Note: the PDK is modified. The flow below ran on ASAP7 with modified .lib files, in which the cells' delays, pin capacitances and power were randomly rescaled. The results are therefore not those of the original ASAP7. The other PDK files (.lef, .gds, wire RC) are unchanged.

File: src/rtl/ipc_doorbell_pkg.sv
// Shared constants for the HPS <-> Nios II doorbell controller:
// Avalon word offsets and STATUS register bit positions.
package ipc_doorbell_pkg;

    localparam logic [1:0] REG_TX     = 2'd0;
    localparam logic [1:0] REG_RX     = 2'd1;
    localparam logic [1:0] REG_STATUS = 2'd2;
    localparam logic [1:0] REG_CTRL   = 2'd3;

    localparam int ST_TXFULL = 16;
    localparam int ST_RXNE   = 17;
    localparam int ST_OVF    = 18;

endpackage

File: src/rtl/ipc_doorbell_ctrl_fifo.sv
// ipc_sync_fifo: single-clock FIFO carrying notify IDs one way.
// Ports: push_i/pop_i/din_i in; dout_o (combinational head), count_o, full_o, empty_o out.
module ipc_sync_fifo #(
    parameter int DATA_W = 16,
    parameter int DEPTH  = 8
) (
    input  logic                          clk_i,
    input  logic                          rst_ni,
    input  logic                          push_i,
    input  logic                          pop_i,
    input  logic [DATA_W-1:0]             din_i,
    output logic [DATA_W-1:0]             dout_o,
    output logic [$clog2(DEPTH):0]        count_o,
    output logic                          full_o,
    output logic                          empty_o
);

    localparam int PTR_W = $clog2(DEPTH);
    localparam int CNT_W = PTR_W + 1;

    logic [DATA_W-1:0] mem_q [DEPTH];
    logic [PTR_W-1:0]  wr_ptr_q, wr_ptr_d;
    logic [PTR_W-1:0]  rd_ptr_q, rd_ptr_d;
    logic [CNT_W-1:0]  count_q, count_d;
    logic              do_push, do_pop;

    assign full_o  = (count_q == CNT_W'(DEPTH));
    assign empty_o = (count_q == '0);
    assign dout_o  = mem_q[rd_ptr_q];
    assign count_o = count_q;

    // A pop in the same cycle frees the slot, so a push to a full FIFO is kept.
    assign do_pop  = pop_i & ~empty_o;
    assign do_push = push_i & (~full_o | do_pop);

    always_comb begin
        wr_ptr_d = wr_ptr_q;
        rd_ptr_d = rd_ptr_q;
        count_d  = count_q;
        if (do_push) wr_ptr_d = wr_ptr_q + PTR_W'(1);
        if (do_pop)  rd_ptr_d = rd_ptr_q + PTR_W'(1);
        case ({do_push, do_pop})
            2'b10:   count_d = count_q + CNT_W'(1);
            2'b01:   count_d = count_q - CNT_W'(1);
            default: count_d = count_q;
        endcase
    end

    always_ff @(posedge clk_i or negedge rst_ni) begin
        if (!rst_ni) begin
            wr_ptr_q <= '0;
            rd_ptr_q <= '0;
            count_q  <= '0;
        end else begin
            wr_ptr_q <= wr_ptr_d;
            rd_ptr_q <= rd_ptr_d;
            count_q  <= count_d;
        end
    end

    always_ff @(posedge clk_i) begin
        if (do_push) mem_q[wr_ptr_q] <= din_i;
    end

endmodule

File: src/rtl/ipc_doorbell_ctrl.sv
// Doorbell controller: two Avalon-MM slaves (HPS side 0, Nios side 1), two ID FIFOs.
// Ports: clk_clk, reset_reset_n, h_*/n_* Avalon slaves (readdata latency 1), h_irq/n_irq levels.
module ipc_doorbell_ctrl
    import ipc_doorbell_pkg::*;
#(
    parameter int DATA_W = 16,
    parameter int DEPTH  = 8
) (
    input  logic        clk_clk,
    input  logic        reset_reset_n,
    input  logic [1:0]  h_address,
    input  logic        h_write,
    input  logic [31:0] h_writedata,
    input  logic        h_read,
    output logic [31:0] h_readdata,
    input  logic [1:0]  n_address,
    input  logic        n_write,
    input  logic [31:0] n_writedata,
    input  logic        n_read,
    output logic [31:0] n_readdata,
    output logic        h_irq,
    output logic        n_irq
);

    localparam int CNT_W = $clog2(DEPTH) + 1;

    // Index 0 = HPS side / fifo_h2n, index 1 = Nios side / fifo_n2h.
    // Side s transmits into fifo[s] and receives from fifo[s^1].
    logic [1:0]        addr [2];
    logic [31:0]       wdata [2];
    logic [1:0]        wr, rd;

    logic [1:0]        push, pop, push_ok, full, empty;
    logic [DATA_W-1:0] dout [2];
    logic [CNT_W-1:0]  count [2];
    logic [CNT_W-1:0]  cnt_nxt [2];

    logic [1:0]        ovf_q, ovf_d;
    logic [1:0]        en_q, en_d;
    logic [1:0]        irq_q, irq_d;
    logic [31:0]       rdata_q [2];
    logic [31:0]       rdata_d [2];
    logic [31:0]       st;

    logic              unused_wdata;

    assign addr[0]  = h_address;
    assign addr[1]  = n_address;
    assign wdata[0] = h_writedata;
    assign wdata[1] = n_writedata;
    assign wr       = {n_write, h_write};
    assign rd       = {n_read, h_read};

    assign unused_wdata = ^{h_writedata, n_writedata};

    ipc_sync_fifo #(.DATA_W(DATA_W), .DEPTH(DEPTH)) u_fifo_h2n (
        .clk_i   (clk_clk),
        .rst_ni  (reset_reset_n),
        .push_i  (push[0]),
        .pop_i   (pop[0]),
        .din_i   (h_writedata[DATA_W-1:0]),
        .dout_o  (dout[0]),
        .count_o (count[0]),
        .full_o  (full[0]),
        .empty_o (empty[0])
    );

    ipc_sync_fifo #(.DATA_W(DATA_W), .DEPTH(DEPTH)) u_fifo_n2h (
        .clk_i   (clk_clk),
        .rst_ni  (reset_reset_n),
        .push_i  (push[1]),
        .pop_i   (pop[1]),
        .din_i   (n_writedata[DATA_W-1:0]),
        .dout_o  (dout[1]),
        .count_o (count[1]),
        .full_o  (full[1]),
        .empty_o (empty[1])
    );

    // FIFO-side strobes; a read paired with a write on the same side never pops.
    always_comb begin
        push    = '0;
        pop     = '0;
        push_ok = '0;
        for (int f = 0; f < 2; f++) begin
            push[f]    = wr[f] & (addr[f] == REG_TX);
            pop[f]     = rd[f^1] & ~wr[f^1] & (addr[f^1] == REG_RX) & ~empty[f];
            push_ok[f] = push[f] & (~full[f] | pop[f]);
            cnt_nxt[f] = count[f] + CNT_W'(push_ok[f]) - CNT_W'(pop[f]);
        end
    end

    always_comb begin
        ovf_d = ovf_q;
        en_d  = en_q;
        irq_d = '0;
        st    = '0;
        for (int s = 0; s < 2; s++) begin
            rdata_d[s] = rdata_q[s];
            if (push[s] & ~push_ok[s])
                ovf_d[s] = 1'b1;
            else if (wr[s] && addr[s] == REG_STATUS && wdata[s][ST_OVF])
                ovf_d[s] = 1'b0;
            if (wr[s] && addr[s] == REG_CTRL)
                en_d[s] = wdata[s][0];

            st                = '0;
            st[CNT_W-1:0]     = count[s^1];
            st[ST_TXFULL]     = full[s];
            st[ST_RXNE]       = ~empty[s^1];
            st[ST_OVF]        = ovf_q[s];

            if (rd[s]) begin
                rdata_d[s] = '0;
                if (!wr[s]) begin
                    case (addr[s])
                        REG_RX:
                            if (!empty[s^1]) rdata_d[s] = 32'(dout[s^1]);
                        REG_STATUS: rdata_d[s] = st;
                        REG_CTRL:   rdata_d[s] = {31'd0, en_q[s]};
                        default:    rdata_d[s] = '0;
                    endcase
                end
            end
            // Level follows post-update state so it tracks push/pop edges exactly.
            irq_d[s] = en_d[s] & (cnt_nxt[s^1] != '0);
        end
    end

    always_ff @(posedge clk_clk or negedge reset_reset_n) begin
        if (!reset_reset_n) begin
            ovf_q      <= '0;
            en_q       <= '0;
            irq_q      <= '0;
            rdata_q[0] <= '0;
            rdata_q[1] <= '0;
        end else begin
            ovf_q      <= ovf_d;
            en_q       <= en_d;
            irq_q      <= irq_d;
            rdata_q[0] <= rdata_d[0];
            rdata_q[1] <= rdata_d[1];
        end
    end

    assign h_readdata = rdata_q[0];
    assign n_readdata = rdata_q[1];
    assign h_irq      = irq_q[0];
    assign n_irq      = irq_q[1];

endmodule

File: config.mk
export PLATFORM = asap7
export DESIGN_NAME = ipc_doorbell_ctrl
export DESIGN_NICKNAME = d
export VERILOG_FILES = /design/src/rtl/ipc_doorbell_pkg.sv /design/src/rtl/ipc_doorbell_ctrl_fifo.sv /design/src/rtl/ipc_doorbell_ctrl.sv
export SDC_FILE = /design/constraint.sdc
export NUM_CORES = 1
export LEC_CHECK = 0
export CAP_MARGIN = 20
export CELL_PAD_IN_SITES_DETAIL_PLACEMENT = 1
export CELL_PAD_IN_SITES_GLOBAL_PLACEMENT = 1
export CORE_UTILIZATION = 51
export CORNER = TC
export DETAILED_ROUTE_END_ITERATION = 8
export DONT_BUFFER_PORTS = 1
export PLACE_DENSITY_LB_ADDON = 0.1
export SYNTH_ARGS = -nofsm -noshare
export SYNTH_HDL_FRONTEND = slang
export SYNTH_SLANG_ARGS = --single-unit
export TC_NLDM_LIB_FILES = /design/modified/asap7sc7p5t_AO_RVT_TT_nldm_211120.lib /design/modified/asap7sc7p5t_INVBUF_RVT_TT_nldm_220122.lib /design/modified/asap7sc7p5t_OA_RVT_TT_nldm_211120.lib /design/modified/asap7sc7p5t_SIMPLE_RVT_TT_nldm_211120.lib /design/modified/asap7sc7p5t_SEQ_RVT_TT_nldm_220123.lib
File: constraint.sdc
# times in ps, capacitances in fF
create_clock -name clk_clk -period 860 [get_ports clk_clk]
set_clock_uncertainty 5 [all_clocks]
set_input_delay 86 -clock clk_clk [delete_from_list [all_inputs] [get_ports clk_clk]]
set_output_delay 86 -clock clk_clk [all_outputs]
set_load 1 [all_outputs]
File: asap7_excerpts/config.mk
# Excerpt of asap7/config.mk
# A value set with ?= is a default, which the design's own settings replace.
export DONT_USE_CELLS          = *x1p*_ASAP7* *xp*_ASAP7*
export DONT_USE_CELLS          += SDF* ICG*
export MIN_ROUTING_LAYER       ?= M2
export MIN_CLK_ROUTING_LAYER   ?= M4
export MAX_ROUTING_LAYER       ?= M7
File: asap7_excerpts/tech.lef
# Excerpt of asap7/lef/asap7_tech_1x_201209.lef
LAYER M2
  TYPE ROUTING ;
  DIRECTION HORIZONTAL ;
  WIDTH 0.018 ;
  PITCH 0.045 0.036 ;
END M2
LAYER M3
  TYPE ROUTING ;
  DIRECTION VERTICAL ;
  PITCH 0.036 ;
  WIDTH 0.018 ;
END M3
LAYER M4
  TYPE ROUTING ;
  DIRECTION HORIZONTAL ;
  PITCH 0.048 ;
  WIDTH 0.024 ;
END M4
LAYER M5
  TYPE ROUTING ;
  DIRECTION VERTICAL ;
  PITCH 0.048 ;
  WIDTH 0.024 ;
END M5
LAYER M6
  TYPE ROUTING ;
  DIRECTION HORIZONTAL ;
  PITCH 0.064 ;
  WIDTH 0.032 ;
END M6
LAYER M7
  TYPE ROUTING ;
  DIRECTION VERTICAL ;
  PITCH 0.064 ;
  WIDTH 0.032 ;
  TYPE ROUTING ;
  DIRECTION VERTICAL ;
END M7
# Excerpt of asap7/lef/asap7sc7p5t_28_R_1x_220121a.lef
SITE asap7sc7p5t
  CLASS CORE ;
  SIZE 0.054 BY 0.270 ;
END asap7sc7p5t
File: asap7_excerpts/setRC.tcl
# Excerpt of asap7/setRC.tcl
# kohm/um and fF/um, for estimates until the routed wires are extracted.
set_layer_rc -layer M2 -resistance 4.62311E-02 -capacitance 1.84542E-01
set_layer_rc -layer M3 -resistance 3.63251E-02 -capacitance 1.53955E-01
set_layer_rc -layer M4 -resistance 2.03083E-02 -capacitance 1.89434E-01
set_layer_rc -layer M5 -resistance 1.93005E-02 -capacitance 1.71593E-01
set_layer_rc -layer M6 -resistance 1.18619E-02 -capacitance 1.76146E-01
set_layer_rc -layer M7 -resistance 1.25311E-02 -capacitance 1.47030E-01
set_wire_rc -signal -resistance 3.23151E-02 -capacitance 1.73323E-01
set_wire_rc -clock -resistance 5.13971E-02 -capacitance 1.44549E-01
File: asap7_excerpts/modified/cells.lib
/* modified .lib: these are not the original PDK's values */
/* An excerpt, not the whole library; the values are the modified ones that the flow read. It holds,
   for a selection of cell families, the type with the most instances after synthesis of the first
   run. It also covers part of the worst setup path after synthesis of the first run. Delay tables
   are given for some arcs of that path, cut to the rows and columns near its slews and loads. Where
   several tables fit an arc's edges, the slowest sets its delay; tables that set no delay on this
   path are left out. Further tables are examples, with their first few index points only. All files
   have the units and conditions of the first. Other cells, attributes and tables are omitted. */
/* /design/modified/asap7sc7p5t_AO_RVT_TT_nldm_211120.lib (modified) */
library (asap7sc7p5t_AO_RVT_TT_nldm_211120) {
  delay_model : table_lookup;
  capacitive_load_unit (1,ff);
  leakage_power_unit : "1pW";
  time_unit : "1ps";
  voltage_unit : "1V";
  nom_voltage : 0.7;
  lu_table_template (delay_template_7x7_x1) {
    variable_1 : input_net_transition;
    variable_2 : total_output_net_capacitance;
  }
  cell (AO21x1_ASAP7_75t_R) {
    area : 0.08748;
    leakage_power () {
      value : 111.626;
    }
    pin (Y) {
      direction : output;
      function : "(A1 * A2) + (B)";
      timing () {
        related_pin : "A1";
        timing_sense : positive_unate;
        timing_type : combinational;
        cell_rise (delay_template_7x7_x1) {
          index_1 ("5, 10, 20");
          index_2 ("0.72, 1.44");
          values ( \
            "21.877, 26.171", \
            "23.3307, 27.6225", \
            "26.0009, 30.2973" \
          );
        }
      }
    }
    pin (A1) {
      direction : input;
      capacitance : 0.511543;
      rise_capacitance : 0.511543;
      fall_capacitance : 0.503681;
    }
    pin (A2) {
      direction : input;
      capacitance : 0.524418;
      rise_capacitance : 0.524418;
      fall_capacitance : 0.524041;
    }
    pin (B) {
      direction : input;
      capacitance : 0.525078;
      rise_capacitance : 0.519349;
      fall_capacitance : 0.525078;
    }
  }
}
/* /design/modified/asap7sc7p5t_INVBUF_RVT_TT_nldm_220122.lib (modified) */
library (asap7sc7p5t_INVBUF_RVT_TT_nldm_211120) {
  lu_table_template (delay_template_7x7_x1) {
    variable_1 : input_net_transition;
    variable_2 : total_output_net_capacitance;
  }
  cell (BUFx2_ASAP7_75t_R) {
    area : 0.0729;
    leakage_power () {
      value : 64.1202;
    }
    pin (Y) {
      direction : output;
      function : "A";
      timing () {
        related_pin : "A";
        timing_sense : positive_unate;
        timing_type : combinational;
        cell_fall (delay_template_7x7_x1) {
          index_1 ("40, 80");
          index_2 ("2.88, 5.76");
          values ( \
            "58.822, 68.122", \
            "74.8787, 84.6574" \
          );
        }
      }
    }
    pin (A) {
      direction : input;
      capacitance : 0.395366;
      rise_capacitance : 0.395366;
      fall_capacitance : 0.39533;
    }
  }
  cell (INVx1_ASAP7_75t_R) {
    area : 0.04374;
    leakage_power () {
      value : 37.8575;
    }
    pin (Y) {
      direction : output;
      function : "!A";
      timing () {
        related_pin : "A";
        timing_sense : negative_unate;
        timing_type : combinational;
        cell_fall (delay_template_7x7_x1) {
          index_1 ("20, 40, 80, 160, 320");
          index_2 ("0.72, 1.44, 2.88, 5.76");
          values ( \
            "20.8186, 27.5511, 37.9075, 57.0558", \
            "27.3341, 36.7146, 50.6414, 72.2009", \
            "35.7565, 48.8589, 68.385, 97.1136", \
            "46.3881, 64.3521, 91.3929, 131.28", \
            "58.9312, 83.4277, 120.685, 175.776" \
          );
        }
      }
    }
    pin (A) {
      direction : input;
      capacitance : 0.489743;
      rise_capacitance : 0.489743;
      fall_capacitance : 0.489521;
    }
  }
}
/* /design/modified/asap7sc7p5t_OA_RVT_TT_nldm_211120.lib (modified) */
library (asap7sc7p5t_OA_RVT_TT_nldm_211120) {
  lu_table_template (delay_template_7x7_x1) {
    variable_1 : input_net_transition;
    variable_2 : total_output_net_capacitance;
  }
  power_lut_template (power_template_7x7_x1) {
    variable_1 : input_transition_time;
    variable_2 : total_output_net_capacitance;
  }
  cell (OA21x2_ASAP7_75t_R) {
    area : 0.10206;
    leakage_power () {
      value : 85.3546;
    }
    pin (Y) {
      direction : output;
      function : "(A1 * B) + (A2 * B)";
      internal_power () {
        related_pin : "B";
        when : "(!A1 * A2)";
        rise_power (power_template_7x7_x1) {
          index_1 ("5, 10");
          index_2 ("1.44, 2.88");
          values ( \
            "0.127008, 0.133145", \
            "0.1243, 0.130253" \
          );
        }
      }
    }
    pin (A1) {
      direction : input;
      capacitance : 0.565778;
      rise_capacitance : 0.558088;
      fall_capacitance : 0.565778;
    }
    pin (A2) {
      direction : input;
      capacitance : 0.596589;
      rise_capacitance : 0.595602;
      fall_capacitance : 0.596589;
    }
    pin (B) {
      direction : input;
      capacitance : 0.584107;
      rise_capacitance : 0.584107;
      fall_capacitance : 0.576413;
    }
  }
  cell (OA33x2_ASAP7_75t_R) {
    area : 0.1458;
    pin (Y) {
      direction : output;
      function : "(A1 * B1) + (A1 * B2) + (A1 * B3) + (A2 * B1) + (A2 * B2) + (A2 * B3) + (A3 * B1) + (A3 * B2) + (A3 * B3)";
      timing () {
        related_pin : "B2";
        timing_sense : positive_unate;
        timing_type : combinational;
        when : "(A1 * !A2 * !A3 * !B1 * !B3)";
        cell_fall (delay_template_7x7_x1) {
          index_1 ("10, 20, 40, 80");
          index_2 ("1.44, 2.88");
          values ( \
            "70.2045, 78.8805", \
            "74.1957, 82.8561", \
            "83.2184, 91.9811", \
            "99.0013, 107.925" \
          );
        }
      }
    }
    pin (A1) {
      direction : input;
      capacitance : 0.526068;
      rise_capacitance : 0.524955;
      fall_capacitance : 0.526068;
    }
    pin (A2) {
      direction : input;
      capacitance : 0.495547;
      rise_capacitance : 0.495375;
      fall_capacitance : 0.495547;
    }
    pin (A3) {
      direction : input;
      capacitance : 0.56145;
      rise_capacitance : 0.56145;
      fall_capacitance : 0.553171;
    }
    pin (B1) {
      direction : input;
      capacitance : 0.559839;
      rise_capacitance : 0.553048;
      fall_capacitance : 0.559839;
    }
    pin (B2) {
      direction : input;
      capacitance : 0.540067;
      rise_capacitance : 0.53359;
      fall_capacitance : 0.540067;
    }
    pin (B3) {
      direction : input;
      capacitance : 0.596769;
      rise_capacitance : 0.596769;
      fall_capacitance : 0.596758;
    }
  }
}
/* /design/modified/asap7sc7p5t_SIMPLE_RVT_TT_nldm_211120.lib (modified) */
library (asap7sc7p5t_SIMPLE_RVT_TT_nldm_211120) {
  lu_table_template (delay_template_7x7_x1) {
    variable_1 : input_net_transition;
    variable_2 : total_output_net_capacitance;
  }
  power_lut_template (power_template_7x7_x1) {
    variable_1 : input_transition_time;
    variable_2 : total_output_net_capacitance;
  }
  cell (AND2x2_ASAP7_75t_R) {
    area : 0.08748;
    leakage_power () {
      value : 74.893;
    }
    pin (Y) {
      direction : output;
      function : "(A * B)";
    }
    pin (A) {
      direction : input;
      capacitance : 0.439827;
      rise_capacitance : 0.439827;
      fall_capacitance : 0.427794;
    }
    pin (B) {
      direction : input;
      capacitance : 0.478953;
      rise_capacitance : 0.478683;
      fall_capacitance : 0.478953;
    }
  }
  cell (AND3x1_ASAP7_75t_R) {
    area : 0.08748;
    pin (Y) {
      direction : output;
      function : "(A * B * C)";
      timing () {
        related_pin : "A";
        timing_sense : positive_unate;
        timing_type : combinational;
        cell_fall (delay_template_7x7_x1) {
          index_1 ("40, 80");
          index_2 ("1.44, 2.88");
          values ( \
            "36.8687, 43.8949", \
            "45.8625, 53.0501" \
          );
        }
      }
    }
    pin (A) {
      direction : input;
      capacitance : 0.536677;
      rise_capacitance : 0.536083;
      fall_capacitance : 0.536677;
    }
    pin (B) {
      direction : input;
      capacitance : 0.503244;
      rise_capacitance : 0.503244;
      fall_capacitance : 0.492402;
    }
    pin (C) {
      direction : input;
      capacitance : 0.502584;
      rise_capacitance : 0.502584;
      fall_capacitance : 0.490742;
    }
  }
  cell (FAx1_ASAP7_75t_R) {
    area : 0.20412;
    leakage_power () {
      value : 118.826;
    }
    pin (CON) {
      direction : output;
      function : "(!A * !B) + (!A * !CI) + (!B * !CI)";
      timing () {
        related_pin : "B";
        timing_sense : negative_unate;
        timing_type : combinational;
        when : "(!A * CI)";
        cell_rise (delay_template_7x7_x1) {
          index_1 ("40, 80");
          index_2 ("0.72, 1.44, 2.88, 5.76");
          values ( \
            "47.0953, 56.0833, 73.2268, 107.193", \
            "61.301, 73.1788, 93.2544, 127.491" \
          );
        }
      }
    }
    pin (SN) {
      direction : output;
      function : "(A * B * !CI) + (A * !B * CI) + (!A * B * CI) + (!A * !B * !CI)";
    }
    pin (A) {
      direction : input;
      capacitance : 1.88177;
      rise_capacitance : 1.87799;
      fall_capacitance : 1.88177;
    }
    pin (B) {
      direction : input;
      capacitance : 2.05661;
      rise_capacitance : 2.05574;
      fall_capacitance : 2.05661;
    }
    pin (CI) {
      direction : input;
      capacitance : 1.53929;
      rise_capacitance : 1.53707;
      fall_capacitance : 1.53929;
    }
  }
  cell (NAND2x1_ASAP7_75t_R) {
    area : 0.08748;
    leakage_power () {
      value : 58.3907;
    }
    pin (Y) {
      direction : output;
      function : "(!A) + (!B)";
      timing () {
        related_pin : "B";
        timing_sense : negative_unate;
        timing_type : combinational;
        cell_rise (delay_template_7x7_x1) {
          index_1 ("20, 40, 80");
          index_2 ("0.72, 1.44");
          values ( \
            "25.286, 31.8818", \
            "33.7742, 42.7734", \
            "45.8901, 58.3233" \
          );
        }
      }
      internal_power () {
        related_pin : "B";
        rise_power (power_template_7x7_x1) {
          index_1 ("5, 10, 20");
          index_2 ("0.72, 1.44, 2.88");
          values ( \
            "0.172567, 0.179431, 0.184991", \
            "0.165778, 0.171156, 0.177377", \
            "0.159062, 0.163154, 0.169353" \
          );
        }
      }
    }
    pin (A) {
      direction : input;
      capacitance : 0.70303;
      rise_capacitance : 0.70303;
      fall_capacitance : 0.677319;
    }
    pin (B) {
      direction : input;
      capacitance : 0.703135;
      rise_capacitance : 0.702079;
      fall_capacitance : 0.703135;
    }
  }
  cell (NOR2x1_ASAP7_75t_R) {
    area : 0.08748;
    leakage_power () {
      value : 81.2422;
    }
    pin (Y) {
      direction : output;
      function : "(!A * !B)";
      timing () {
        related_pin : "A";
        timing_sense : negative_unate;
        timing_type : combinational;
        cell_fall (delay_template_7x7_x1) {
          index_1 ("20, 40, 80");
          index_2 ("2.88, 5.76");
          values ( \
            "37.2701, 53.6613", \
            "49.1138, 66.123", \
            "66.1472, 88.9578" \
          );
        }
      }
    }
    pin (A) {
      direction : input;
      capacitance : 1.00136;
      rise_capacitance : 0.963743;
      fall_capacitance : 1.00136;
    }
    pin (B) {
      direction : input;
      capacitance : 1.01718;
      rise_capacitance : 1.01718;
      fall_capacitance : 1.01471;
    }
  }
  cell (OR3x1_ASAP7_75t_R) {
    area : 0.08748;
    leakage_power () {
      value : 71.1263;
    }
    pin (Y) {
      direction : output;
      function : "(A) + (B) + (C)";
      timing () {
        related_pin : "A";
        timing_sense : positive_unate;
        timing_type : combinational;
        cell_rise (delay_template_7x7_x1) {
          index_1 ("5, 10, 20");
          index_2 ("0.72, 1.44, 2.88");
          values ( \
            "20.6223, 25.3657, 34.3801", \
            "23.2196, 27.9541, 36.9827", \
            "27.6759, 32.4218, 41.4603" \
          );
        }
      }
    }
    pin (A) {
      direction : input;
      capacitance : 0.621084;
      rise_capacitance : 0.621084;
      fall_capacitance : 0.618883;
    }
    pin (B) {
      direction : input;
      capacitance : 0.580715;
      rise_capacitance : 0.56883;
      fall_capacitance : 0.580715;
    }
    pin (C) {
      direction : input;
      capacitance : 0.581015;
      rise_capacitance : 0.568022;
      fall_capacitance : 0.581015;
    }
  }
  cell (TIEHIx1_ASAP7_75t_R) {
    area : 0.04374;
    leakage_power () {
      value : 0.438416;
    }
    pin (H) {
      direction : output;
      function : "1";
    }
  }
  cell (XNOR2x2_ASAP7_75t_R) {
    area : 0.16038;
    leakage_power () {
      value : 115.903;
    }
    pin (Y) {
      direction : output;
      function : "(A * B) + (!A * !B)";
      timing () {
        related_pin : "A";
        timing_sense : positive_unate;
        timing_type : combinational;
        when : "B";
        cell_rise (delay_template_7x7_x1) {
          index_1 ("5, 10");
          index_2 ("1.44, 2.88");
          values ( \
            "27.7067, 32.3826", \
            "29.1675, 33.8428" \
          );
        }
      }
    }
    pin (A) {
      direction : input;
      capacitance : 0.807304;
      rise_capacitance : 0.803766;
      fall_capacitance : 0.807304;
    }
    pin (B) {
      direction : input;
      capacitance : 0.780489;
      rise_capacitance : 0.780489;
      fall_capacitance : 0.693689;
    }
  }
}
/* /design/modified/asap7sc7p5t_SEQ_RVT_TT_nldm_220123.lib (modified) */
library (asap7sc7p5t_SEQ_RVT_TT_nldm_220123) {
  lu_table_template (delay_template_7x7) {
    variable_1 : input_net_transition;
    variable_2 : total_output_net_capacitance;
  }
  power_lut_template (passive_power_template_7x1) {
    variable_1 : input_transition_time;
  }
  cell (DFFASRHQNx1_ASAP7_75t_R) {
    area : 0.37908;
    pin (QN) {
      direction : output;
      function : "IQN";
      timing () {
        related_pin : "CLK";
        timing_sense : non_unate;
        timing_type : rising_edge;
        cell_rise (delay_template_7x7) {
          index_1 ("5, 10, 20");
          index_2 ("0.72, 1.44");
          values ( \
            "81.5447, 89.7914", \
            "84.287, 92.531", \
            "89.6221, 97.8936" \
          );
        }
      }
    }
    pin (CLK) {
      direction : input;
      capacitance : 0.476786;
      rise_capacitance : 0.476786;
      fall_capacitance : 0.474929;
    }
    pin (D) {
      direction : input;
      capacitance : 0.578529;
      rise_capacitance : 0.578529;
      fall_capacitance : 0.575518;
    }
    pin (RESETN) {
      direction : input;
      capacitance : 0.761984;
      rise_capacitance : 0.761984;
      fall_capacitance : 0.759444;
    }
    pin (SETN) {
      direction : input;
      capacitance : 1.11183;
      rise_capacitance : 1.10956;
      fall_capacitance : 1.11183;
    }
    ff (IQN,IQNN) {
      clear : "!SETN";
      clocked_on : "CLK";
      next_state : "!D";
      preset : "!RESETN";
    }
  }
  cell (DFFHQNx1_ASAP7_75t_R) {
    area : 0.2916;
    leakage_power () {
      value : 160.816;
    }
    pin (QN) {
      direction : output;
      function : "IQN";
    }
    pin (CLK) {
      direction : input;
      capacitance : 0.488978;
      rise_capacitance : 0.488701;
      fall_capacitance : 0.488978;
      internal_power () {
        when : "(!D * !QN)";
        fall_power (passive_power_template_7x1) {
          index_1 ("5, 10, 20");
          values ( \
            "0.52793, 0.524773, 0.519346" \
          );
        }
      }
    }
    pin (D) {
      direction : input;
      capacitance : 0.575587;
      rise_capacitance : 0.575587;
      fall_capacitance : 0.572377;
    }
    ff (IQN,IQNN) {
      clocked_on : "CLK";
      next_state : "!D";
    }
  }
}
Results with the modified .lib:
Use of the excerpt's cells after synthesis of the first run
{"cell_type": "NAND2x1", "count": 329, "total_area_um2": 28.781}
{"cell_type": "OA21x2", "count": 271, "total_area_um2": 27.658}
{"cell_type": "DFFHQNx1", "count": 256, "total_area_um2": 74.650}
{"cell_type": "BUFx2", "count": 154, "total_area_um2": 11.227}
{"cell_type": "INVx1", "count": 113, "total_area_um2": 4.943}
{"cell_type": "AND2x2", "count": 91, "total_area_um2": 7.961}
{"cell_type": "AO21x1", "count": 89, "total_area_um2": 7.786}
{"cell_type": "DFFASRHQNx1", "count": 64, "total_area_um2": 24.261}
{"cell_type": "OR3x1", "count": 29, "total_area_um2": 2.537}
{"cell_type": "AND3x1", "count": 16, "total_area_um2": 1.400}
{"cell_type": "XNOR2x2", "count": 10, "total_area_um2": 1.604}
{"cell_type": "NOR2x1", "count": 7, "total_area_um2": 0.612}
{"cell_type": "FAx1", "count": 4, "total_area_um2": 0.816}
{"cell_type": "OA33x2", "count": 1, "total_area_um2": 0.146}
{"cell_type": "TIEHIx1", "count": 1, "total_area_um2": 0.044}
{"cell_type": "other types (26)", "count": 235, "total_area_um2": 28.344}
{"cell_type": "all cells", "count": 1670, "total_area_um2": 222.768}

Slew, load and delay along the worst setup path after synthesis of the first run
OpenSTA, ideal clock, no wires.
{"block": "synth_launch", "path_kind": "reg-to-reg", "launch_clk_at_ps": 0.0}
{"cell_type": "DFFASRHQNx1", "pins": "CLK -> QN", "edges": "rise -> rise", "input_slew_ps": 0.0, "fanout": 1, "output_load_fF": 0.40, "arc_delay_ps": 75.1, "out_arrival_ps": 75.1}
{"cell_type": "BUFx2", "pins": "A -> Y", "edges": "rise -> rise", "input_slew_ps": 25.2, "fanout": 8, "output_load_fF": 5.21, "arc_delay_ps": 56.0, "out_arrival_ps": 131.1}
{"cell_type": "AND3x1", "pins": "A -> Y", "edges": "rise -> rise", "input_slew_ps": 47.1, "fanout": 3, "output_load_fF": 1.49, "arc_delay_ps": 50.6, "out_arrival_ps": 181.7}
{"cell_type": "AND2x2", "pins": "B -> Y", "edges": "rise -> rise", "input_slew_ps": 28.1, "fanout": 3, "output_load_fF": 2.52, "arc_delay_ps": 40.4, "out_arrival_ps": 222.2}
{"cell_type": "NOR2x1", "pins": "A -> Y", "edges": "rise -> fall", "input_slew_ps": 24.3, "fanout": 10, "output_load_fF": 4.85, "arc_delay_ps": 51.1, "out_arrival_ps": 273.3}
{"cell_type": "BUFx2", "pins": "A -> Y", "edges": "fall -> fall", "input_slew_ps": 69.1, "fanout": 10, "output_load_fF": 4.93, "arc_delay_ps": 77.4, "out_arrival_ps": 350.7}
{"cell_type": "AND2x2", "pins": "B -> Y", "edges": "fall -> fall", "input_slew_ps": 40.2, "fanout": 2, "output_load_fF": 3.08, "arc_delay_ps": 48.2, "out_arrival_ps": 398.9}
{"cell_type": "FAx1", "pins": "CI -> CON", "edges": "fall -> rise", "input_slew_ps": 22.3, "fanout": 1, "output_load_fF": 0.49, "arc_delay_ps": 32.9, "out_arrival_ps": 431.8}
{"cell_type": "INVx1", "pins": "A -> Y", "edges": "rise -> fall", "input_slew_ps": 58.2, "fanout": 1, "output_load_fF": 2.06, "arc_delay_ps": 49.3, "out_arrival_ps": 481.1}
{"cell_type": "FAx1", "pins": "B -> CON", "edges": "fall -> rise", "input_slew_ps": 55.3, "fanout": 4, "output_load_fF": 2.09, "arc_delay_ps": 70.9, "out_arrival_ps": 551.9}
{"cell_type": "INVx1", "pins": "A -> Y", "edges": "rise -> fall", "input_slew_ps": 93.5, "fanout": 1, "output_load_fF": 0.54, "arc_delay_ps": 34.0, "out_arrival_ps": 585.9}
{"cell_type": "AND3x1", "pins": "A -> Y", "edges": "fall -> fall", "input_slew_ps": 42.3, "fanout": 2, "output_load_fF": 1.66, "arc_delay_ps": 38.5, "out_arrival_ps": 624.4}
{"cell_type": "OA33x2", "pins": "B2 -> Y", "edges": "fall -> fall", "input_slew_ps": 21.1, "fanout": 1, "output_load_fF": 0.70, "arc_delay_ps": 70.3, "out_arrival_ps": 694.7}
{"cell_type": "NAND2x1", "pins": "B -> Y", "edges": "fall -> rise", "input_slew_ps": 27.9, "fanout": 1, "output_load_fF": 0.58, "arc_delay_ps": 27.2, "out_arrival_ps": 721.8}
{"block": "synth_path_end", "arrival_ps": 721.8, "required_ps": 817.8, "path_slack_ps": 95.9}

Results with the modified .lib:
==> qor.csv, run 1 <==
metric,value,unit
period utilization,0.842,
area grow syn2layout,10.1,%
syn_area_per_cell,0.133,um2
maximum clock frequency,1380,MHz
MaxCap Viol Count,0,
kind of critical path,reg2reg,
GRT Overall Usage,0.109,
Crit-path slowest cell,DFFASRHQNx1,
register bit total from synthesis,320,
1st-iter DRT viols,243,
Max transition margin,0.227,
Mapped Area,223,um2
setup TNS,0,ps
GRT overflow,0,
Antenna Nets Post-Route,0,
core footprint,433,um2
DIE WIDTH,22.9,um
largest net degree at the start of global routing,75,
slowest cell delay on critical path,137,ps
final net count,1921,
sequential share of the synthesized area,0.444,
Non-Filler Instances,2039,
Detailed Place HPWL,2700,um
Synth area leader,DFFHQNx1,
Post-CTS Setup Repair Bufs,0,
synth top area cells,"DFFHQNx1 (34%), NAND2x1 (13%), OA21x2 (12%)",
post-route minimum period,724,ps
M3 Use GR,0.228,
Vias/cell,7.32,
clock tree from TritonCTS,done,
Simple-Gate Fraction of Synth Area,0.210,
switching power,0.630,mW
RSZ-0062 raised after global routing,false,
Yosys cell types,41,
ys async rst share,0.200,
crit-path max FO,8,
placed cell count,1744,
compound-cell area share of the yosys netlist,0.243,
status,"complete, no violations",
sequential share of power,0.418,
Comb power frac,0.395,
Sequential Area,98.9,um2
HP Class,in2reg,
M4 GRT Util,0.0278,
DRT Wirelength,4750,um
Vias,14900,
die area,524,um2
DR WL/cell,2.33,um
Worst Path Arrival,874,ps
crit end category,register,
CTS Hold Bufs,199,
Row Count,77,
crit path cell chain,AND3x1 -> AND2x2 -> NOR2x1 -> AND2x2 -> FAx1 -> INVx1 -> FAx1 -> INVx1 -> AND3x1 -> OA33x2 -> NAND2x1,
drt pass-1 iters,4,
IO Pins,140,
top cell type's share of synthesized area,0.335,
adder-cell share of the synthesized area,0.00367,
Slew @ Worst Pin,247,ps
WHS,20.2,ps
clock network fraction of total power,0.187,
pwr dens,7880,nW/um2
Port Buf Inserts,0,
most frequent cell after synthesis,NAND2x1,
layout cell share with drive strength beyond 1,0.384,
CTS HTree Levels,2,
CTS Sinks,320,
clock-pin transition on the worst setup and hold timing paths,26,ps
vias in the first global route,14300,
"Hold Vio Cnt, Final",0,
XOR/XNOR Fraction of Synth Area,0.00720,
Final setup viols,0,
Net Sw Frac,0.326,
largest family of logic cells by synthesized area,compound AO/OA/AOI/OAI gates,
Critical Path RT,1010,ps
clock buffer depth,3,
Routability Congestion,0.538,
multi-input logic area,103,um2
Final Core Density,0.566,
Mapped Cells,1670,
GR peak layer,M2,
GRT M2 Usage,0.253,
CP Launch Type,register,
Layout fillers,3042,
DRC viols,0,
Yosys Warn Count,1,
Num CTS Buffers,51,
clock root cell,BUFx4,
first-pass GRT wire length,7500,um
internal cell power,1.30,mW
Max IR drop VDD,2360,uV
die height,22.9,um
starting density of the core,0.514,
Leak,127,nW
Synth top cells by count,"NAND2x1 (329), OA21x2 (271), DFFHQNx1 (256)",
Final Slew Violations,0,
Most used DFF post-synth,DFFHQNx1,
clock latency on the worst-skew pair,194,ps
ANT cells,0,
==> state kept, by name (all words and copies together), names as in the netlist <==
register,cells
u_fifo_n2h.rd_ptr_q,3
u_fifo_h2n.mem_q,128
u_fifo_n2h.wr_ptr_q,3
ovf_q,2
u_fifo_h2n.rd_ptr_q,3
h_readdata,19
u_fifo_n2h.mem_q,128
n_readdata,19
en_q,2
u_fifo_h2n.wr_ptr_q,3
u_fifo_h2n.count_o,4
irq_q,2
u_fifo_n2h.count_o,4
==> power by group through the flow <==
stage	logic (mW)	registers (mW)	clock network, mW
after global routing	0.805	0.821	0.384
final	0.762	0.808	0.361
after global placement	0.716	0.823	0
after CTS	0.763	0.809	0.366
after floorplan	0.695	0.796	0
after detailed placement	0.722	0.826	0
==> stage by stage <==
step / area [um2] / total power [mW] / setup WS [ps]
after floorplan: 227 / 1.49 / 95.9
after global placement: 219 / 1.54 / 154
after detailed placement: 219 / 1.55 / 146
after CTS: 245 / 1.94 / 134
after global routing: 245 / 2.01 / 101
final: 245 / 1.93 / 136
==> cell type report <==
| type | count | share of cell area |
|---|---|---|
| Tie cell | 90 | 0.0161 |
| Tap cell | 154 | 0.0183 |
| Multi-Input combinational cell | 1043 | 0.421 |
| Sequential cell | 320 | 0.403 |
| Clock inverter | 34 | 0.00696 |
| Timing Repair Buffer | 222 | 0.0734 |
| Inverter | 115 | 0.0212 |
| Clock buffer | 61 | 0.0396 |
==> per-layer routing <==
metal	up-vias	routed length, um
M1	5783	-
M7	-	0
M5	0	137
M6	0	0
M3	561	2340
M4	146	336
M2	8428	1930
==> worst max-delay path, delay by kind of cell (launching register included) <==
kind            cells  cell delay, ps
compound gates      1              74
fa+ha+maj           2             116
simple gates        6             263
flops               1             137
buf+inv             2              94
==> cell families (layout without fill, tap and decap cells) <==
group	Yosys count	after routing
fa+ha+maj	4	4
compound gates	509	509
flops	320	320
simple gates	520	520
xor+xnor	10	10
other cells	2	90
buf+inv	305	432
==> placed cells by master, fill, tap and decap left out, types with 2 or more instances in the layout <==
master and n:
NOR2x1 7, BUFx5 5, BUFx2 201, AO211x2 2, NOR3x1 3, DFFHQNx1 256
TIELOx1 26, OR4x1 7, OA21x2 271, BUFx4 5, DFFASRHQNx1 64, OA211x2 39
AND4x1 9, INVx3 2, INVx4 4, AO21x1 89, NAND3x1 2, OR2x2 6
FAx1 4, TIEHIx1 64, XNOR2x2 10, AOI21x1 15, OR5x1 16, AND3x1 16
NAND2x1 329, BUFx8 50, AO22x1 13, INVx1 133, OAI22x1 12, OAI21x1 20
AOI22x1 16, BUFx6f 22, AND2x2 91, NOR2x2 2, OR3x1 29, AO32x1 29
INVx2 10
==> final timing paths <==
check	from	to	slack, ps	cells past startpoint
worst max-delay path	u_fifo_h2n.count_o[1]	u_fifo_h2n.count_o[3]	136	11
worst min-delay path	h_write	h_readdata[0]	20	5
worst max register to register	u_fifo_h2n.count_o[1]	u_fifo_h2n.count_o[3]	136	11
worst min register to register	u_fifo_n2h.mem_q[0][0]	u_fifo_n2h.mem_q[0][0]	113	2
max in group asynchronous	reset_reset_n	u_fifo_h2n.count_o[2]	737	5
min in group asynchronous	reset_reset_n	h_readdata[8]	39	5
(Power assumes the default switching activity.)
==> run 2, diff against run 1 <==
--- a/config.mk
+++ b/config.mk
@@ -8,7 +8,7 @@
 export CAP_MARGIN = 20
 export CELL_PAD_IN_SITES_DETAIL_PLACEMENT = 1
 export CELL_PAD_IN_SITES_GLOBAL_PLACEMENT = 1
-export CORE_UTILIZATION = 51
+export CORE_UTILIZATION = 46
 export CORNER = TC
 export DETAILED_ROUTE_END_ITERATION = 8
 export DONT_BUFFER_PORTS = 1
==> constraint.sdc (replaced) <==
# times in ps, capacitances in fF
create_clock -name clk_clk -period 660 [get_ports clk_clk]
set_clock_uncertainty 5 [all_clocks]
set_input_delay 66 -clock clk_clk [delete_from_list [all_inputs] [get_ports clk_clk]]
set_output_delay 66 -clock clk_clk [all_outputs]
set_load 1 [all_outputs]
Results with the modified .lib:
==> qor.csv, run 2 (synthesis gave the netlist of run 1 again) <==
metric,value,unit,change
M3 Use GR,0.212,,was 0.228
Row Count,81,,was 77
Port Buf Inserts,0,,unchanged
Final WS setup,28.4,ps,was 136 ps
Max transition margin,0.336,,was 0.227
starting density of the core,0.463,,was 0.514
M4 GRT Util,0.0181,,was 0.0278
DIE WIDTH,24.0,um,was 22.9 um
clock tree from TritonCTS,done,,unchanged
HP Class,in2reg,,unchanged
Post-CTS Setup Repair Bufs,0,,unchanged
Max IR drop VDD,5040,uV,was 2360 uV
Final setup viols,0,,unchanged
first-pass GRT wire length,7490,um,was 7500 um
Slew @ Worst Pin,212,ps,was 247 ps
Critical Path RT,788,ps,was 1010 ps
GR peak layer,M2,,unchanged
largest net degree at the start of global routing,75,,unchanged
final net count,1893,,"was 1,921"
WHS,6.72,ps,was 20.2 ps
layout cell share with drive strength beyond 1,0.378,,was 0.384
clock-pin transition on the worst setup and hold timing paths,26,ps,about the same
post-route minimum period,632,ps,was 724 ps
Vias/cell,7.36,,was 7.32
GRT Overall Usage,0.0990,,was 0.109
DRC viols,0,,unchanged
CTS Sinks,320,,unchanged
GRT overflow,0,,unchanged
status,"complete, no violations",,unchanged
clock buffer depth,3,,unchanged
DRT Wirelength,4800,um,was 4750 um
Vias,14700,,was 14.9k
Final Slew Violations,0,,unchanged
CP Launch Type,register,,unchanged
Largest regs,"u_fifo_h2n.mem_q: 128 flops, u_fifo_n2h.mem_q: 128 flops",,unchanged
Antenna Nets Post-Route,0,,unchanged
clock latency on the worst-skew pair,166,ps,was 194 ps
"Hold Vio Cnt, Final",0,,unchanged
period utilization,0.957,,was 0.842
maximum clock frequency,1580,MHz,was 1380 MHz
Num CTS Buffers,24,,was 51
Detailed Place HPWL,2860,um,was 2700 um
1st-iter DRT viols,244,,was 243
area grow syn2layout,9.94,%,was 10.1%
RSZ-0062 raised after global routing,false,,unchanged
most frequent cells in the layout,"NAND2x1 (329), OA21x2 (271), DFFHQNx1 (256)",,unchanged
Routability Congestion,0.527,,was 0.538
GRT M2 Usage,0.234,,was 0.253
Worst Path Arrival,760,ps,was 874 ps
setup TNS,0,ps,unchanged
crit-path max FO,4,,was 8
DR WL/cell,2.41,um,was 2.33 um
IO Pins,140,,unchanged
pre-CTS setup slack,25.3,ps,was 146 ps
total power,2.52,mW,was 1.93 mW
kind of critical path,reg2reg,,unchanged
core footprint,481,um2,was 433 um2
Leak,129,nW,was 127 nW
clock root cell,BUFx8,,was BUFx4
vias in the first global route,14000,,was 14.3k
die area,576,um2,was 524 um2
MaxCap Viol Count,0,,unchanged
"most common cell after layout, fill and taps aside",NAND2x1,,unchanged
CTS HTree Levels,1,,was 2
reg2reg setup slack,28,ps,was 136 ps
die height,24.0,um,was 22.9 um
ANT cells,0,,unchanged
drt pass-1 iters,3,,was 4
pwr dens,10300,nW/um2,was 7880 nW/um2
crit end category,register,,unchanged
-- run 2: worst max-delay path, stage by stage (launching register included) --
cell and delay [ps]:
DFFASRHQNx1 102, AND3x1 54, AND2x4 41, NOR2x2 27
AND2x4 37, FAx1 32, INVx1 43, FAx1 72
INVx1 38, AND3x1 44, OA33x2 72, NAND2x1 31
-- run 2: final cells by class --
| cell class | instances | area [um2] |
|---|---|---|
| Clock buffer | 29 | 8.08 |
| Fill cell | 3163 | 236 |
| Sequential cell | 320 | 98.9 |
| Tap cell | 162 | 4.72 |
| Inverter | 115 | 5.21 |
| Tie cell | 90 | 3.94 |
| Multi-Input combinational cell | 1043 | 103 |
| Timing Repair Buffer | 221 | 19.4 |
| Clock inverter | 14 | 1.15 |
-- run 2: report_power, final --
group | internal (mW) | total, mW | leakage [nW] | switching [mW]
sequential | 0.898 | 1.04 | 47.1 | 0.146
clock | 0.234 | 0.443 | 6.59 | 0.209
combinational | 0.563 | 1.03 | 74.8 | 0.469
total | 1.70 | 2.52 | 129 | 0.824
-- run 2: layer usage --
layer | share of wire | routed length, um | vias up
M1 | - | - | 5701
M2 | 0.43 | 2040 | 8377
M3 | 0.50 | 2390 | 491
M5 | 0.022 | 108 | 0
M6 | 0 | 0 | 0
M7 | 0 | 0 | -
M4 | 0.054 | 258 | 99
-- run 2: worst paths after layout --
path,start,depth (start not counted),to
hold reg to reg,u_fifo_n2h.mem_q[2][12],2,u_fifo_n2h.mem_q[2][12]
setup reg to reg,u_fifo_h2n.count_o[1],11,u_fifo_h2n.count_o[3]
min in group asynchronous,reset_reset_n,5,h_readdata[5]
setup / recovery,u_fifo_h2n.count_o[1],11,u_fifo_h2n.count_o[3]
hold / removal,h_writedata[11],3,u_fifo_h2n.mem_q[7][11]
max in group asynchronous,reset_reset_n,5,n_readdata[7]
-- run 2: stage by stage --
stage | instance area, um2 | instances | util
global route | 245 | 1994 | 0.510
CTS | 245 | 1993 | 0.509
finish | 245 | 1994 | 0.510
global placement | 222 | 1773 | 0.463
detailed placement | 222 | 1773 | 0.463
floorplan | 227 | 1758 | -
-- run 2: what timing repair did --
action	CTS	global route
setup endpoints to repair	0	1
endpoints found under the hold margin	373	1
hold buffers	177	1
==> run 3, diff against run 2 <==
--- a/config.mk
+++ b/config.mk
@@ -12,6 +12,7 @@
 export CORNER = TC
 export DETAILED_ROUTE_END_ITERATION = 8
 export DONT_BUFFER_PORTS = 1
+export MAX_ROUTING_LAYER = M5
 export PLACE_DENSITY_LB_ADDON = 0.1
 export SYNTH_ARGS = -nofsm -noshare
 export SYNTH_HDL_FRONTEND = slang
Results with the modified .lib:
==> qor.csv, run 3 (synthesis gave the netlist of run 1 again) <==
metric,value,unit,change
setup TNS,0,ps,unchanged
M2 WL,2030,um,was 2040 um
DR WL/cell,2.41,um,about the same
DIE WIDTH,24.0,um,unchanged
clock-pin transition on the worst setup and hold timing paths,25,ps,was 26 ps
die area,576,um2,unchanged
WP buf/inv,4,,was 2
RSZ-0062 raised after global routing,false,,unchanged
drt pass-1 iters,4,,was 3
Sequential Area,98.9,um2,unchanged
DRT Wirelength,4820,um,was 4800 um
Leak,129,nW,about the same
Worst Path Arrival,776,ps,was 760 ps
M3 wire length,2440,um,was 2390 um
total power,2.52,mW,about the same
CTS HTree Levels,1,,unchanged
ANT cells,0,,unchanged
Final setup viols,0,,unchanged
most frequent CP cell,BUFx6f,,
kind of critical path,reg2reg,,unchanged
final net count,1896,,"was 1,893"
most frequent cells in the layout,"NAND2x1 (329), OA21x2 (271), DFFHQNx1 (256)",,unchanged
"most common cell after layout, fill and taps aside",NAND2x1,,unchanged
Post-Place Cell Area,222,um2,unchanged
WP depth,9,,was 11
Max IR drop VDD,4460,uV,was 5040 uV
Vias,14700,,about the same
reg2reg setup slack,27,ps,was 28 ps
Crit-path slowest cell,DFFASRHQNx1,,unchanged
highest routed layer,M5,,unchanged
MaxCap Viol Count,0,,unchanged
Critical Path RT,802,ps,was 788 ps
starting density of the core,0.463,,unchanged
clock tree from TritonCTS,done,,unchanged
clock buffer depth,3,,unchanged
crit end category,register,,unchanged
layout cell share with drive strength beyond 1,0.377,,was 0.378
period utilization,0.960,,was 0.957
CTS Sinks,320,,unchanged
core footprint,481,um2,unchanged
HP Class,in2async,,was in2reg
finished layout cell area,245,um2,about the same
routed wl M4,232,um,was 258 um
WHS,4.38,ps,was 6.72 ps
largest net degree at the start of global routing,75,,unchanged
pwr dens,10300,nW/um2,about the same
GRT overflow,0,,unchanged
Port Buf Inserts,0,,unchanged
post-route minimum period,633,ps,was 632 ps
Routability Congestion,0.571,,was 0.527
1st-iter DRT viols,277,,was 244
Detailed Place HPWL,2860,um,about the same
"Hold Vio Cnt, Final",0,,unchanged
Max transition margin,0.314,,was 0.336
clock root cell,BUFx8,,unchanged
maximum clock frequency,1580,MHz,about the same
Final Slew Violations,0,,unchanged
slowest cell delay on critical path,103,ps,was 102 ps
area grow syn2layout,10.0,%,was 9.94%
first-pass GRT wire length,7500,um,was 7490 um
Slew @ Worst Pin,220,ps,was 212 ps
Row Count,81,,unchanged
pre-CTS setup slack,19.1,ps,was 25.3 ps
Antenna Nets Post-Route,0,,unchanged
IO Pins,140,,unchanged
crit-path max FO,32,,was 4
Top delay family on crit path,buffers and inverters,,was simple AND/OR/NAND/NOR gates
die height,24.0,um,unchanged
crit path cell chain,BUFx6f -> NAND3x1 -> NOR2x1 -> BUFx6f -> AO21x1 -> BUFx6f -> NAND2x1 -> OA21x2 -> BUFx2,,was AND3x1 -> AND2x4 -> NOR2x2 -> AND2x4 -> FAx1 -> INVx1 -> FAx1 -> INVx1 -> AND3x1 -> OA33x2 -> NAND2x1
vias in the first global route,14000,,about the same
Layout fillers,3150,,"was 3,163"
DRC viols,0,,unchanged
multi-input logic area,103,um2,unchanged
status,"complete, no violations",,unchanged
clock latency on the worst-skew pair,166,ps,about the same
Largest regs,"u_fifo_h2n.mem_q: 128 flops, u_fifo_n2h.mem_q: 128 flops",,unchanged
Num CTS Buffers,24,,unchanged
Final WS setup,26.5,ps,was 28.4 ps
CP Launch Type,register,,unchanged
GRT Overall Usage,0.129,,was 0.0990
Vias/cell,7.34,,was 7.36
Worst R2R Path Depth,9,,was 11
[run 3: cell count changes in the layout (fill, tap and decap cells not counted), sizes merged]
cell / delta
BUF: +4
[run 3: area by class of cell]
class,instances,area share
timing repair buffer,224,0.0805
sequential,320,0.403
inverter,115,0.0212
tap,162,0.0193
clock buffer,30,0.0328
tie,90,0.0161
clock inverter,14,0.00464
multi-input combinational,1043,0.422
[run 3: repair_timing]
item | 4_1_cts | 5_1_grt
hold buffers | 177 | 3
setup buffers | 0 | 1
endpoints found under the setup margin | 0 | 1
endpoints found under the hold margin | 370 | 14
[run 3: path summary, 6_finish.rpt]
| path | to | from |
|---|---|---|
| setup / recovery | u_fifo_h2n.mem_q[5][9] | u_fifo_h2n.count_o[0] |
| min in group clk_clk | u_fifo_n2h.mem_q[2][8] | n_writedata[8] |
| hold / removal | h_readdata[14] | reset_reset_n |
| setup reg to reg | u_fifo_h2n.mem_q[5][9] | u_fifo_h2n.count_o[0] |
| max in group asynchronous | h_readdata[4] | reset_reset_n |
| hold reg to reg | u_fifo_n2h.mem_q[2][13] | u_fifo_n2h.mem_q[2][13] |
[run 3: through the flow]
step	util	cells
2_1_floorplan	-	1758
3_3_place_gp	0.463	1773
3_5_place_dp	0.463	1773
4_1_cts	0.509	1994
5_1_grt	0.510	1998
6_report	0.510	1998
[run 3: tightest hold or removal path, stage by stage]
cell and delay [ps]:
BUFx2 23, BUFx2 33, BUFx8 41, BUFx8 78
[run 3: per-layer routing]
metal | vias to the layer above | GRT usage
M1 | 5708 | -
M2 | 8381 | 0.231
M3 | 464 | 0.216
M4 | 104 | 0.0165
M5 | 0 | 0.0156
M6 | 0 | -
M7 | - | -
[run 3: power breakdown]
| group | switching (mW) | internal [mW] |
|---|---|---|
| logic | 0.470 | 0.564 |
| clock network | 0.209 | 0.233 |
| registers | 0.146 | 0.898 |
